<file path="config.mk">
export PLATFORM = ihp-sg13g2
export DESIGN_NAME = seg_scan_ctrl
export DESIGN_NICKNAME = d
export VERILOG_FILES = /design/src/rtl/seg_pkg.sv /design/src/rtl/seg7_decode.sv /design/src/rtl/seg_scan_ctrl.sv
export SDC_FILE = /design/constraint.sdc
export NUM_CORES = 1
export LEC_CHECK = 0
export BUFFER_PORTS_ARGS = -buffer_cell sg13g2_buf_2
export CORE_AREA = 20 20 87 156
export CTS_CLUSTER_DIAMETER = 100
export CTS_CLUSTER_SIZE = 6
export DETAILED_ROUTE_END_ITERATION = 8
export DIE_AREA = 0 0 107 176
export GPL_TIMING_DRIVEN = 0
export PLACE_DENSITY = 0.75
export SKIP_CTS_REPAIR_TIMING = 1
export SYNTH_ARGS = -nofsm -noshare
export SYNTH_HDL_FRONTEND = slang
export SYNTH_SLANG_ARGS = --single-unit
</file>
<file path="constraint.sdc">
create_clock -name CLK -period 1.22 [get_ports CLK]
set_input_delay 0.061 -clock CLK [delete_from_list [all_inputs] [get_ports CLK]]
set_output_delay 0.061 -clock CLK [all_outputs]
set_load 0.02 [all_outputs]
</file>
<file path="src/rtl/seg_pkg.sv">
// Shared types and constants for the multiplexed 7-segment scanner.
// Segment codes are active-low, bit order gfedcba.
package seg_pkg;

  localparam logic [6:0] SEG_OFF = 7'h7F;

  localparam logic [6:0] HEX_SEG [16] = '{
    7'h40, 7'h79, 7'h24, 7'h30,
    7'h19, 7'h12, 7'h02, 7'h78,
    7'h00, 7'h10, 7'h08, 7'h03,
    7'h46, 7'h21, 7'h06, 7'h0E
  };

  typedef enum logic [1:0] {
    IDLE,
    BLANK,
    SHOW
  } scan_st_e;

endpackage

</file>
<file path="src/rtl/seg7_decode.sv">
// Single shared hex-to-segment decoder; the resource being time-multiplexed.
// A set blank flag forces every segment off.
module seg7_decode
  import seg_pkg::*;
(
  input  logic [3:0] nibble_i,
  input  logic       blank_i,
  output logic [6:0] seg_o
);

  always_comb begin
    seg_o = SEG_OFF;
    if (!blank_i) begin
      seg_o = HEX_SEG[nibble_i];
    end
  end

endmodule

</file>
<file path="src/rtl/seg_scan_ctrl.sv">
// Digit scan scheduler: one decoder and segment bus shared by N anodes,
// with per-slot blanking and a per-frame snapshot of the digit values.
module seg_scan_ctrl
  import seg_pkg::*;
#(
  parameter int N_DIGITS     = 4,
  parameter int PRESCALE     = 1000,
  parameter int BLANK_CYCLES = 2,
  parameter int IDX_W        = (N_DIGITS > 1) ? $clog2(N_DIGITS) : 1
) (
  input  logic                  CLK,
  input  logic                  rst_n,
  input  logic                  iEn,
  input  logic [4*N_DIGITS-1:0] iDigits,
  input  logic [N_DIGITS-1:0]   iDpMask,
  input  logic                  iLzb,
  output logic [N_DIGITS-1:0]   oAn,
  output logic [6:0]            oSeg,
  output logic                  oDp,
  output logic [IDX_W-1:0]      oScanIdx,
  output logic                  oFrame
);

  localparam int CNT_W = (PRESCALE > 1) ? $clog2(PRESCALE) : 1;
  localparam logic [CNT_W-1:0] BLANK_LAST =
    CNT_W'(BLANK_CYCLES - 1);
  localparam logic [CNT_W-1:0] SHOW_LAST =
    CNT_W'(PRESCALE - BLANK_CYCLES - 1);
  localparam logic [IDX_W-1:0] IDX_LAST = IDX_W'(N_DIGITS - 1);
  localparam logic [N_DIGITS-1:0] AN_OFF = '1;

  scan_st_e              state_q;
  logic [CNT_W-1:0]      cnt_q;
  logic [IDX_W-1:0]      idx_q;
  logic [IDX_W-1:0]      idx_d;
  logic [4*N_DIGITS-1:0] snap_dig_q;
  logic [N_DIGITS-1:0]   snap_dp_q;
  logic                  snap_lzb_q;

  logic [N_DIGITS-1:0]   an_q;
  logic [6:0]            seg_q;
  logic                  dp_q;
  logic                  frame_q;

  logic [N_DIGITS-1:0]   lz_mask;
  logic                  zero_tail;
  logic [3:0]            cur_nib;
  logic                  cur_dp;
  logic                  cur_lz;
  logic [6:0]            dec_seg;

  // A digit is blanked when it and every more-significant digit is zero.
  always_comb begin
    lz_mask   = '0;
    zero_tail = 1'b1;
    cur_nib   = 4'h0;
    cur_dp    = 1'b0;
    cur_lz    = 1'b0;
    for (int k = N_DIGITS - 1; k >= 0; k--) begin
      zero_tail  = zero_tail & (snap_dig_q[4*k +: 4] == 4'h0);
      lz_mask[k] = snap_lzb_q & zero_tail & (k != 0);
    end
    for (int k = 0; k < N_DIGITS; k++) begin
      if (idx_q == IDX_W'(k)) begin
        cur_nib = snap_dig_q[4*k +: 4];
        cur_dp  = snap_dp_q[k];
        cur_lz  = lz_mask[k];
      end
    end
  end

  assign idx_d = (idx_q == IDX_LAST) ? '0 : idx_q + 1'b1;

  seg7_decode u_dec (
    .nibble_i (cur_nib),
    .blank_i  (cur_lz),
    .seg_o    (dec_seg)
  );

  always_ff @(posedge CLK or negedge rst_n) begin
    if (!rst_n) begin
      state_q    <= IDLE;
      cnt_q      <= '0;
      idx_q      <= '0;
      snap_dig_q <= '0;
      snap_dp_q  <= '0;
      snap_lzb_q <= 1'b0;
      an_q       <= AN_OFF;
      seg_q      <= SEG_OFF;
      dp_q       <= 1'b1;
      frame_q    <= 1'b0;
    end else begin
      frame_q <= 1'b0;
      unique case (state_q)
        IDLE: begin
          if (iEn) begin
            state_q    <= BLANK;
            cnt_q      <= '0;
            idx_q      <= '0;
            snap_dig_q <= iDigits;
            snap_dp_q  <= iDpMask;
            snap_lzb_q <= iLzb;
            frame_q    <= 1'b1;
          end
        end
        BLANK: begin
          if (!iEn) begin
            state_q <= IDLE;
            cnt_q   <= '0;
            idx_q   <= '0;
          end else if (cnt_q == BLANK_LAST) begin
            state_q <= SHOW;
            cnt_q   <= '0;
            an_q    <= ~(N_DIGITS'(1) << idx_q);
            seg_q   <= dec_seg;
            dp_q    <= ~cur_dp;
          end else begin
            cnt_q <= cnt_q + 1'b1;
          end
        end
        SHOW: begin
          if (!iEn) begin
            state_q <= IDLE;
            cnt_q   <= '0;
            idx_q   <= '0;
            an_q    <= AN_OFF;
            seg_q   <= SEG_OFF;
            dp_q    <= 1'b1;
          end else if (cnt_q == SHOW_LAST) begin
            state_q <= BLANK;
            cnt_q   <= '0;
            idx_q   <= idx_d;
            an_q    <= AN_OFF;
            seg_q   <= SEG_OFF;
            dp_q    <= 1'b1;
            if (idx_d == '0) begin
              snap_dig_q <= iDigits;
              snap_dp_q  <= iDpMask;
              snap_lzb_q <= iLzb;
              frame_q    <= 1'b1;
            end
          end else begin
            cnt_q <= cnt_q + 1'b1;
          end
        end
        default: begin
          state_q <= IDLE;
          cnt_q   <= '0;
          idx_q   <= '0;
          an_q    <= AN_OFF;
          seg_q   <= SEG_OFF;
          dp_q    <= 1'b1;
        end
      endcase
    end
  end

  assign oAn      = an_q;
  assign oSeg     = seg_q;
  assign oDp      = dp_q;
  assign oScanIdx = idx_q;
  assign oFrame   = frame_q;

endmodule

</file>
==> results.md, run 1 <==
- For this design the static power due to leakage is 0.230 uW.
- The kind of critical path is flip-flop to flip-flop.
- Cells with a size suffix above 1 make up 28.4% of the layout.
- Input and output buffers added on the ports amount to 38.
- The final max-slew violation count is 0.
- The cell that appears most often on the critical path is buf_16.
- The largest single stage delay on the critical path is 0.21 ns.
- Leaving out fill and tap cells, the most frequent cell in the layout is buf_2.
- The first TritonRoute pass finished after 4 iterations.
- The aggregate routed wire length is about 8800 um.
- Based on the critical path, the design can be clocked at up to 731 MHz.
- Setup repair after global routing could not meet its margin everywhere.
- The count of inserted tapcells is 0.
- During I/O placement, the number of pins put on the boundary was 39.
- The required time of the worst setup path is 1.33 ns.
- Along the worst path, the maximum fanout reaches 8.
- For this design the ratio of total power to cell area is about 740 mW/mm^2.
- After detailed routing, the average wire length per cell comes to around 25 um.
- The worst path uses 112% of the clock period.
- In this run the most used layer during global routing was Metal2.
- The number of clock sinks is 48.
- In this run the biggest area consumer among cell types represents between 50% and 60% of the synthesized area.
- Across the run, the number of max-cap violations was 0.
- The count of unique library cells instantiated by Yosys is 30.
- The Metal2 usage is 18.4%.
- The synthesized design contains between 40 and 50 register bits.
- The total global routing track utilization is 6.18%.
- The total of warnings raised by yosys is 1.
- The die extent in y is 176 um.
- The routed design could run at a clock period as short as 1.37 ns.
- Fill cells in the final layout number 413.
- The maximum number of pins on one net before global-route repair is 9.
- For this block, the initial DRC count from the detailed router was 127.
- The number of endpoints with negative hold slack in the final report is 0.
- For this run, global-route usage on Metal4 was measured as 0%.
- After clock tree synthesis, the clock-pin slew on the worst setup and hold paths is 0.05 ns.
- Once detail routing completed, the nets flagged for antenna violations numbered 0.
- In this run the worst hold path is classified as primary input to flip-flop.
- Detailed placement ended at an HPWL of 6340 um.
- The area of the multi-input gates is 0.00191 mm^2.
- The checks that failed: negative setup slack.
- The number of global-route vias before repair came to around 1,800.
- The antenna diode count is 0.
- The final setup violation count is 32.
- The later-pin clock latency in the skew report is between 0.2 and 0.25 ns.
- Across the routed clock network, the largest skew measured is 0.00657 ns.
- Measured on the finished design, the core utilization comes to 66.9%.
- The initial utilization of the core area, before any placement, comes to 49.9%.
- A synthesized cell averages 18.8 um^2.
- Traced cell by cell, the critical path runs through and4_1 > nand4_1 > buf_2 > o21ai_1 > nand3b_1 > buf_8 > buf_16 > buf_16 > mux2_1.
- The type of element launching the critical path is a flip-flop.
- The final setup slack of the worst path is -0.149 ns.
- Across the VDD grid, the largest voltage drop is ~5.6 mV.
- The cell area that synthesis handed to floorplanning was 0.00440 mm^2.
- Sorting the synthesized cells by area gives the leading types as dfrbpq_1 53%, mux2_1 7.8%, o21ai_1 5.4%.
- The longest clock path from root to sink contains 2 buffers.
- For this block, the via count after detailed routing is 2,140.
- The gate count after technology mapping is between 200 and 250.
- The worst setup path is captured at a flip-flop.
- The core region is 0.00883 mm^2.
- The number of antenna violations at the first check in global routing is 0.
- The flow ran to the end, but the final reports show violations.
- The count of nets after finishing is 369.
- The sequential share of the synthesized area is about 53%.
- The CTS tree is built.
- The detailed-route DRC error count is 0.
- The area overhead of the layout relative to synthesis is 34.2%.
- STA puts the critical path data arrival time at 1.48 ns.
- The number of max-fanout violations in the final report is 0.
- The overall power of the completed layout is approximately 4300 uW.
- The first global-routing pass estimated 12,100 um of wire.
- The row count is 35.
- After global routing the overflow that remains totals 0.
- The post-synth net total is between 200 and 300.
- Summing all flip-flop and latch instances after layout gives 0.00237 mm^2.
- For the pin with the worst max-slew slack, the measured transition is ~0.26 ns.
- The die is 107 um wide.
- The congestion estimate from routability-driven global placement came to 0.513.
- The root buffer cell is buf_4.
- The post-detailed-route via-to-cell ratio is between 6 and 7.
- The number of buffers added by the clock tree synthesis step is 9.
- The top cell types in the final layout, fill and taps aside, are 49 x buf_2, 41 x buf_1, 40 x dfrbpq_1.
- The slowest library cell on the worst path is dfrbpq_2.
- For this run, global-route usage on Metal3 was measured as 7.46%.
- The area of the die is 0.0188 mm^2.
- The worst pin sits at a relative slew slack of 89.8%.
- dfrbpq_1 takes more of the synthesized area than any other cell.
- The clock tree synthesis step divided the H-tree into 3 levels.
synthesized netlist by cell type:
library cell / number
o21ai_1: 26
a21oi_1: 4
nor2_1: 21
or2_1: 1
buf_2: 3
or4_1: 1
or3_1: 1
mux2_1: 19
nor3_1: 3
nand2b_1: 5
a21o_1: 2
nand2_1: 13
dfrbpq_1: 48
and4_1: 2
a221oi_1: 1
buf_4: 1
a22oi_1: 4
xor2_1: 4
nand4_1: 8
buf_1: 3
buf_8: 2
mux2_2: 2
nor2b_1: 7
nor4_1: 4
nand3b_1: 2
nand3_1: 10
and2_1: 3
mux4_1: 5
xnor2_1: 8
inv_1: 21
per-layer routing:
layer   vias to the layer above  routed length, um
Metal3                       74               2990
Metal1                     1088                  -
Metal5                        -                 31
Metal2                      974               5310
Metal4                        4                474
sequential cells by signal (all words and copies together) (netlist names):
name / flops
cnt_q: 10
oAn: 4
oDp: 1
oFrame: 1
oScanIdx: 2
oSeg: 7
snap_dig_q: 16
snap_dp_q: 4
snap_lzb_q: 1
state_q: 2
kinds of logic (layout without fill, tap and decap cells):
kind of cell              after synthesis  after routing  share of synthesized area (%)
DFF                                    48             48                           53.4
muxes                                  26             26                           13.1
xor gates and xnor gates               12             12                           3.96
AOI/OAI and AO/OA                      37             37                           8.07
and+or+nand+nor                        81             81                           16.4
buffers and inverters                  30            145                           5.11
worst max-delay path, delay by kind of cell, from the launching register on:
| kind | cells | cell delay, ns |
|---|---|---|
| AOI/OAI and AO/OA | 1 | 0.10 |
| buffers and inverters | 4 | 0.40 |
| DFF | 1 | 0.21 |
| muxes | 1 | 0.13 |
| and+or+nand+nor | 3 | 0.39 |
path summary, 6_finish.rpt:
| check | start | end | slack (ns) | cells after the start |
|---|---|---|---|---|
| min in group asynchronous | rst_n | cnt_q[9]$_DFFE_PN0P_ | 0.19 | 2 |
| min | iDigits[13] | snap_dig_q[13]$_DFFE_PN0P_ | 0.03 | 2 |
| max | cnt_q[5]$_DFFE_PN0P_ | snap_dig_q[8]$_DFFE_PN0P_ | -0.15 | 9 |
| min reg2reg | oDp$_DFFE_PN1P_ | oDp$_DFFE_PN1P_ | 0.30 | 2 |
| max reg2reg | cnt_q[5]$_DFFE_PN0P_ | snap_dig_q[8]$_DFFE_PN0P_ | -0.15 | 9 |
| max in group asynchronous | rst_n | snap_dig_q[0]$_DFFE_PN0P_ | 0.74 | 3 |
where the power goes:
group          internal (uW)  total, uW  switching [uW]
clock network            326        665             338
registers               2540       2650             111
logic                    545       1030             480
cell type report:
| class | count | share of cell area [%] |
|---|---|---|
| flip-flops and latches | 48 | 40.0 |
| multi-input cells | 156 | 32.2 |
| repair buffers | 101 | 19.2 |
| plain buffers | 8 | 3.53 |
| clock buffers | 15 | 2.95 |
| inverters | 21 | 2.03 |
through the flow:
step                      cells  setup WS, ns  hold slack [ns]  cell area (um^2)  setup TNS (ns)
after floorplan             234       -0.0344            0.146              4460          -0.659
after global placement      272        -0.266            0.253              4810           -8.49
after detailed placement    289        -0.491            0.254              4930          -14.45
after CTS                   304        -0.513          0.00314              5110          -15.21
after global routing        349        -0.265          0.00514              5910           -6.15
final                       349        -0.149           0.0251              5910           -2.86
Power figures use the tool's default switching activity.
==> run 2: changes to the inputs <==
==> config.mk (replaced) <==
export PLATFORM = ihp-sg13g2
export DESIGN_NAME = seg_scan_ctrl
export DESIGN_NICKNAME = d
export VERILOG_FILES = /design/src/rtl/seg_pkg.sv /design/src/rtl/seg7_decode.sv /design/src/rtl/seg_scan_ctrl.sv
export SDC_FILE = /design/constraint.sdc
export NUM_CORES = 1
export LEC_CHECK = 0
export CORE_AREA = 20 20 85 151
export CTS_CLUSTER_DIAMETER = 100
export CTS_CLUSTER_SIZE = 6
export DETAILED_ROUTE_END_ITERATION = 8
export DIE_AREA = 0 0 105 171
export DONT_BUFFER_PORTS = 1
export GPL_TIMING_DRIVEN = 0
export PLACE_DENSITY = 0.73
export SYNTH_ARGS = -nofsm -noshare
export SYNTH_HDL_FRONTEND = slang
export SYNTH_SLANG_ARGS = --single-unit
==> results.md, run 2 (synthesized netlist as in run 1, its figures left out) <==
- The first global-routing pass estimated 13,800 um of wire.
- The post-detailed-placement cell area is 0.00452 mm^2.
- The max-slew headroom at the worst pin is 88.5%.
- Clock tree synthesis selected as its root buffer the cell buf_4.
- Leaving out fill and tap cells, the most frequent cells in the layout are 40 x dfrbpq_1, 35 x buf_1, 26 x o21ai_1.
- After the first detailed-routing iteration, the DRC count stood at about 170.
- In this run the critical register-to-register path is launched from cnt_q[9]$_DFFE_PN0P_.
- Of the cells placed in the final design, the portion with a size suffix greater than 1 is 21.0%.
- The worst setup path is launched from a flip-flop.
- The CTS H-tree depth is 3.
- The worst register-to-register path has a setup slack of -0.14 ns.
- After clock tree synthesis, the clock-pin slew on the worst setup and hold paths is about 0.050 ns.
- The worst register-to-register path ends at snap_dig_q[9]$_DFFE_PN0P_.
- For this run, design rule violations remaining after detail routing come to 0.
- The count of inserted tapcells is 0.
- From synthesis to final layout, the design area changed by 31.1%.
- In this design, the stage delay of the slowest critical-path cell is 0.20 ns.
- The count of nets after finishing is 333.
- Hold timing on the final database bottoms out at a slack of 0.0143 ns.
- The capturing instance or port of the critical path is snap_dig_q[9]$_DFFE_PN0P_.
- The CTS tree is built.
- In the finished design, the share of the clock period the worst path needs comes to 112%.
- Summed over all cells, the static leakage comes to 0.198 uW.
- The final max-slew violation count is 0.
- The signal on the critical path passes through and4_1 > nand4_1 > buf_2 > o21ai_1 > nand3b_1 > buf_8 > buf_16 > buf_16 > mux2_1.
- The final setup slack of the worst path is -0.141 ns.
- The congestion estimate from routability-driven global placement came to 0.498.
- The post-layout utilization of the core is a little under three quarters.
- The cell that appears most often on the critical path is buf_16.
- The slowest library cell on the worst path is dfrbpq_2.
- The maximum count of clock buffers along a single path is 2.
- After detailed routing, the average wire length per cell comes to 29.6 um.
- The path class of the tightest hold or removal check is primary input to flip-flop.
- The peak supply drop is 6.53 mV.
- The register with the highest flop count is snap_dig_q.
- The die is 105 um wide.
- The area of the die is 0.0180 mm^2.
- The total stage count of the critical path is 9.
- The floorplan step set the die height to 171 um.
- For the worst setup path, the data arrival time is around 1.5 ns.
- At the pin with the least slew margin, the transition time is 0.289 ns.
- The number of max-fanout violations in the final report came to 1.
- The beginning of the critical path is cnt_q[9]$_DFFE_PN0P_.
- The run finished, with violations left.
- Clock latency on the worst-skew pair, taken at its later pin, is 0.24 ns.
- After detailed routing, the total wire length is between 9000 and 10,000 um.
- The top fanout value on the critical path is 8.
- For this run, the detailed router's first-pass iteration total came to 4.
- Port buffering added 0 buffers.
- The number of max-capacitance violations reported is 0.
- Summed over all nets, the half-perimeter wirelength after detailed placement is roughly 6000 um.
- The maximum number of pins on one net before global-route repair is 49.
- Clock tree synthesis inserted a total of 9 buffers.
- In this design, the largest share of critical-path delay is due to simple AND/OR/NAND/NOR gates.
- The total overflow left after global routing is 0.
- The count of buffer and inverter cells on the critical path is 4.
- Leaving out fill and tap cells, the most frequent cell in the layout is dfrbpq_1.
- The remaining number of nets flagged by the antenna check after routing is 0.
- The checks that failed: max-fanout violations, negative setup slack.
- For this configuration, the core starts out at a cell density of 54.5%.
- The total via count in the routed design is 2,023.
- In this run the standard cell core region covers 0.00808 mm^2.
- The post-route standard cell area excluding fillers is 0.00577 mm^2.
- The flip-flop count of the largest register, all copies and words added is 16.
- The kind of critical path is flip-flop to flip-flop.
- Setup violations remaining at the end of the flow were counted as 40.
- In this run the power density over the cells is between 700 and 800 mW/mm^2.
- The initialized floorplan defines 33 standard-cell rows.
- The number of global-route vias before repair is approximately 1,900.
- The number of antenna violations at the first check in global routing is 0.
- After detailed routing, the number of vias per cell comes to roughly 6.4.
- 39 I/O pins were placed.
- The clock period minus final worst setup slack is 1.36 ns.
- The number of cells on the worst reg-to-reg path is 9.
- Static timing analysis puts the maximum clock frequency at 735 MHz.
- Data on the critical path is required at its endpoint by 1.33 ns.
- Setup repair after global routing could not meet its margin everywhere.
- Across the routed clock network, the largest skew measured is around 0.010 ns.
- The total global routing track utilization is under 10%.
- The number of endpoints with negative hold slack in the final report came to 0.
- The number of clock sinks is 48.
- The antenna diode count is 0.
- The worst setup path is captured at a flip-flop.
[run 2: cell types whose count changed in the layout (fill, tap and decap cells not counted), sizes merged]
cell | before | now
buf | 113 | 67
dlygate4sd3 | 11 | 22
[run 2: per-stage QoR]
stage	total power (uW)	setup TNS (ns)	cells	worst slack [ns]
2_1_floorplan	3210	-0.659	234	-0.0344
3_3_place_gp	3350	-8.56	234	-0.264
3_5_place_dp	3380	-16.08	242	-0.557
4_1_cts	4200	-2.08	304	-0.105
5_1_grt	4470	-7.30	314	-0.234
6_report	4300	-3.52	314	-0.141
[run 2: worst min-delay path by stage]
stage / startpoint / to / slack (ns) / cells after the start
finish: iEn / cnt_q[0]$_DFFE_PN0P_ / 0.01 / 2
global route: iEn / cnt_q[0]$_DFFE_PN0P_ / 0.01 / 2
CTS: rst_n / oFrame$_DFF_PN0_ / -0.07 / 0
detailed placement: iEn / state_q[0]$_DFFE_PN0P_ / 0.16 / 2
global placement: iEn / state_q[0]$_DFFE_PN0P_ / 0.15 / 2
floorplan: iEn / state_q[0]$_DFFE_PN0P_ / 0.15 / 2
[run 2: power by group]
part | switching [uW] | internal, uW | total (uW)
sequential | 115 | 2540 | 2660
clock | 360 | 336 | 696
combinational | 475 | 475 | 950
total | 950 | 3350 | 4300
[run 2: layout make-up]
cell class,instances,area (um^2)
multi-input combinational,156,1930
timing repair buffer,65,967
inverter,21,116
fill,319,2310
sequential,48,2370
clock buffer,16,181
buffer,8,207
[run 2: what timing repair did]
| item | in CTS | in global routing |
|---|---|---|
| setup buffers | 25 | 9 |
| pin swaps | 17 | 15 |
| endpoints found under the setup margin | 41 | 42 |
| hold buffers | 22 | 1 |
| hold endpoints to repair | 70 | 48 |
| gates resized for setup | 43 | 21 |
[run 2: worst register-to-register path, stage delays in order, from the launching register on]
cell and delay (ns):
dfrbpq_2 0.20, and4_1 0.17, nand4_1 0.09, buf_2 0.10
o21ai_1 0.08, nand3b_1 0.16, buf_8 0.13, buf_16 0.08
buf_16 0.08, mux2_1 0.14
[run 2: routing by layer]
layer   vias to the layer above  wire length (um)  GRT usage [%]  share of wire [%]
Metal5                        -                 0              0                  0
Metal4                        0               577          0.385                6.2
Metal3                       87              2810           7.70                 30
Metal2                      917              5910           23.6                 64
Metal1                     1019                 -              -                  -
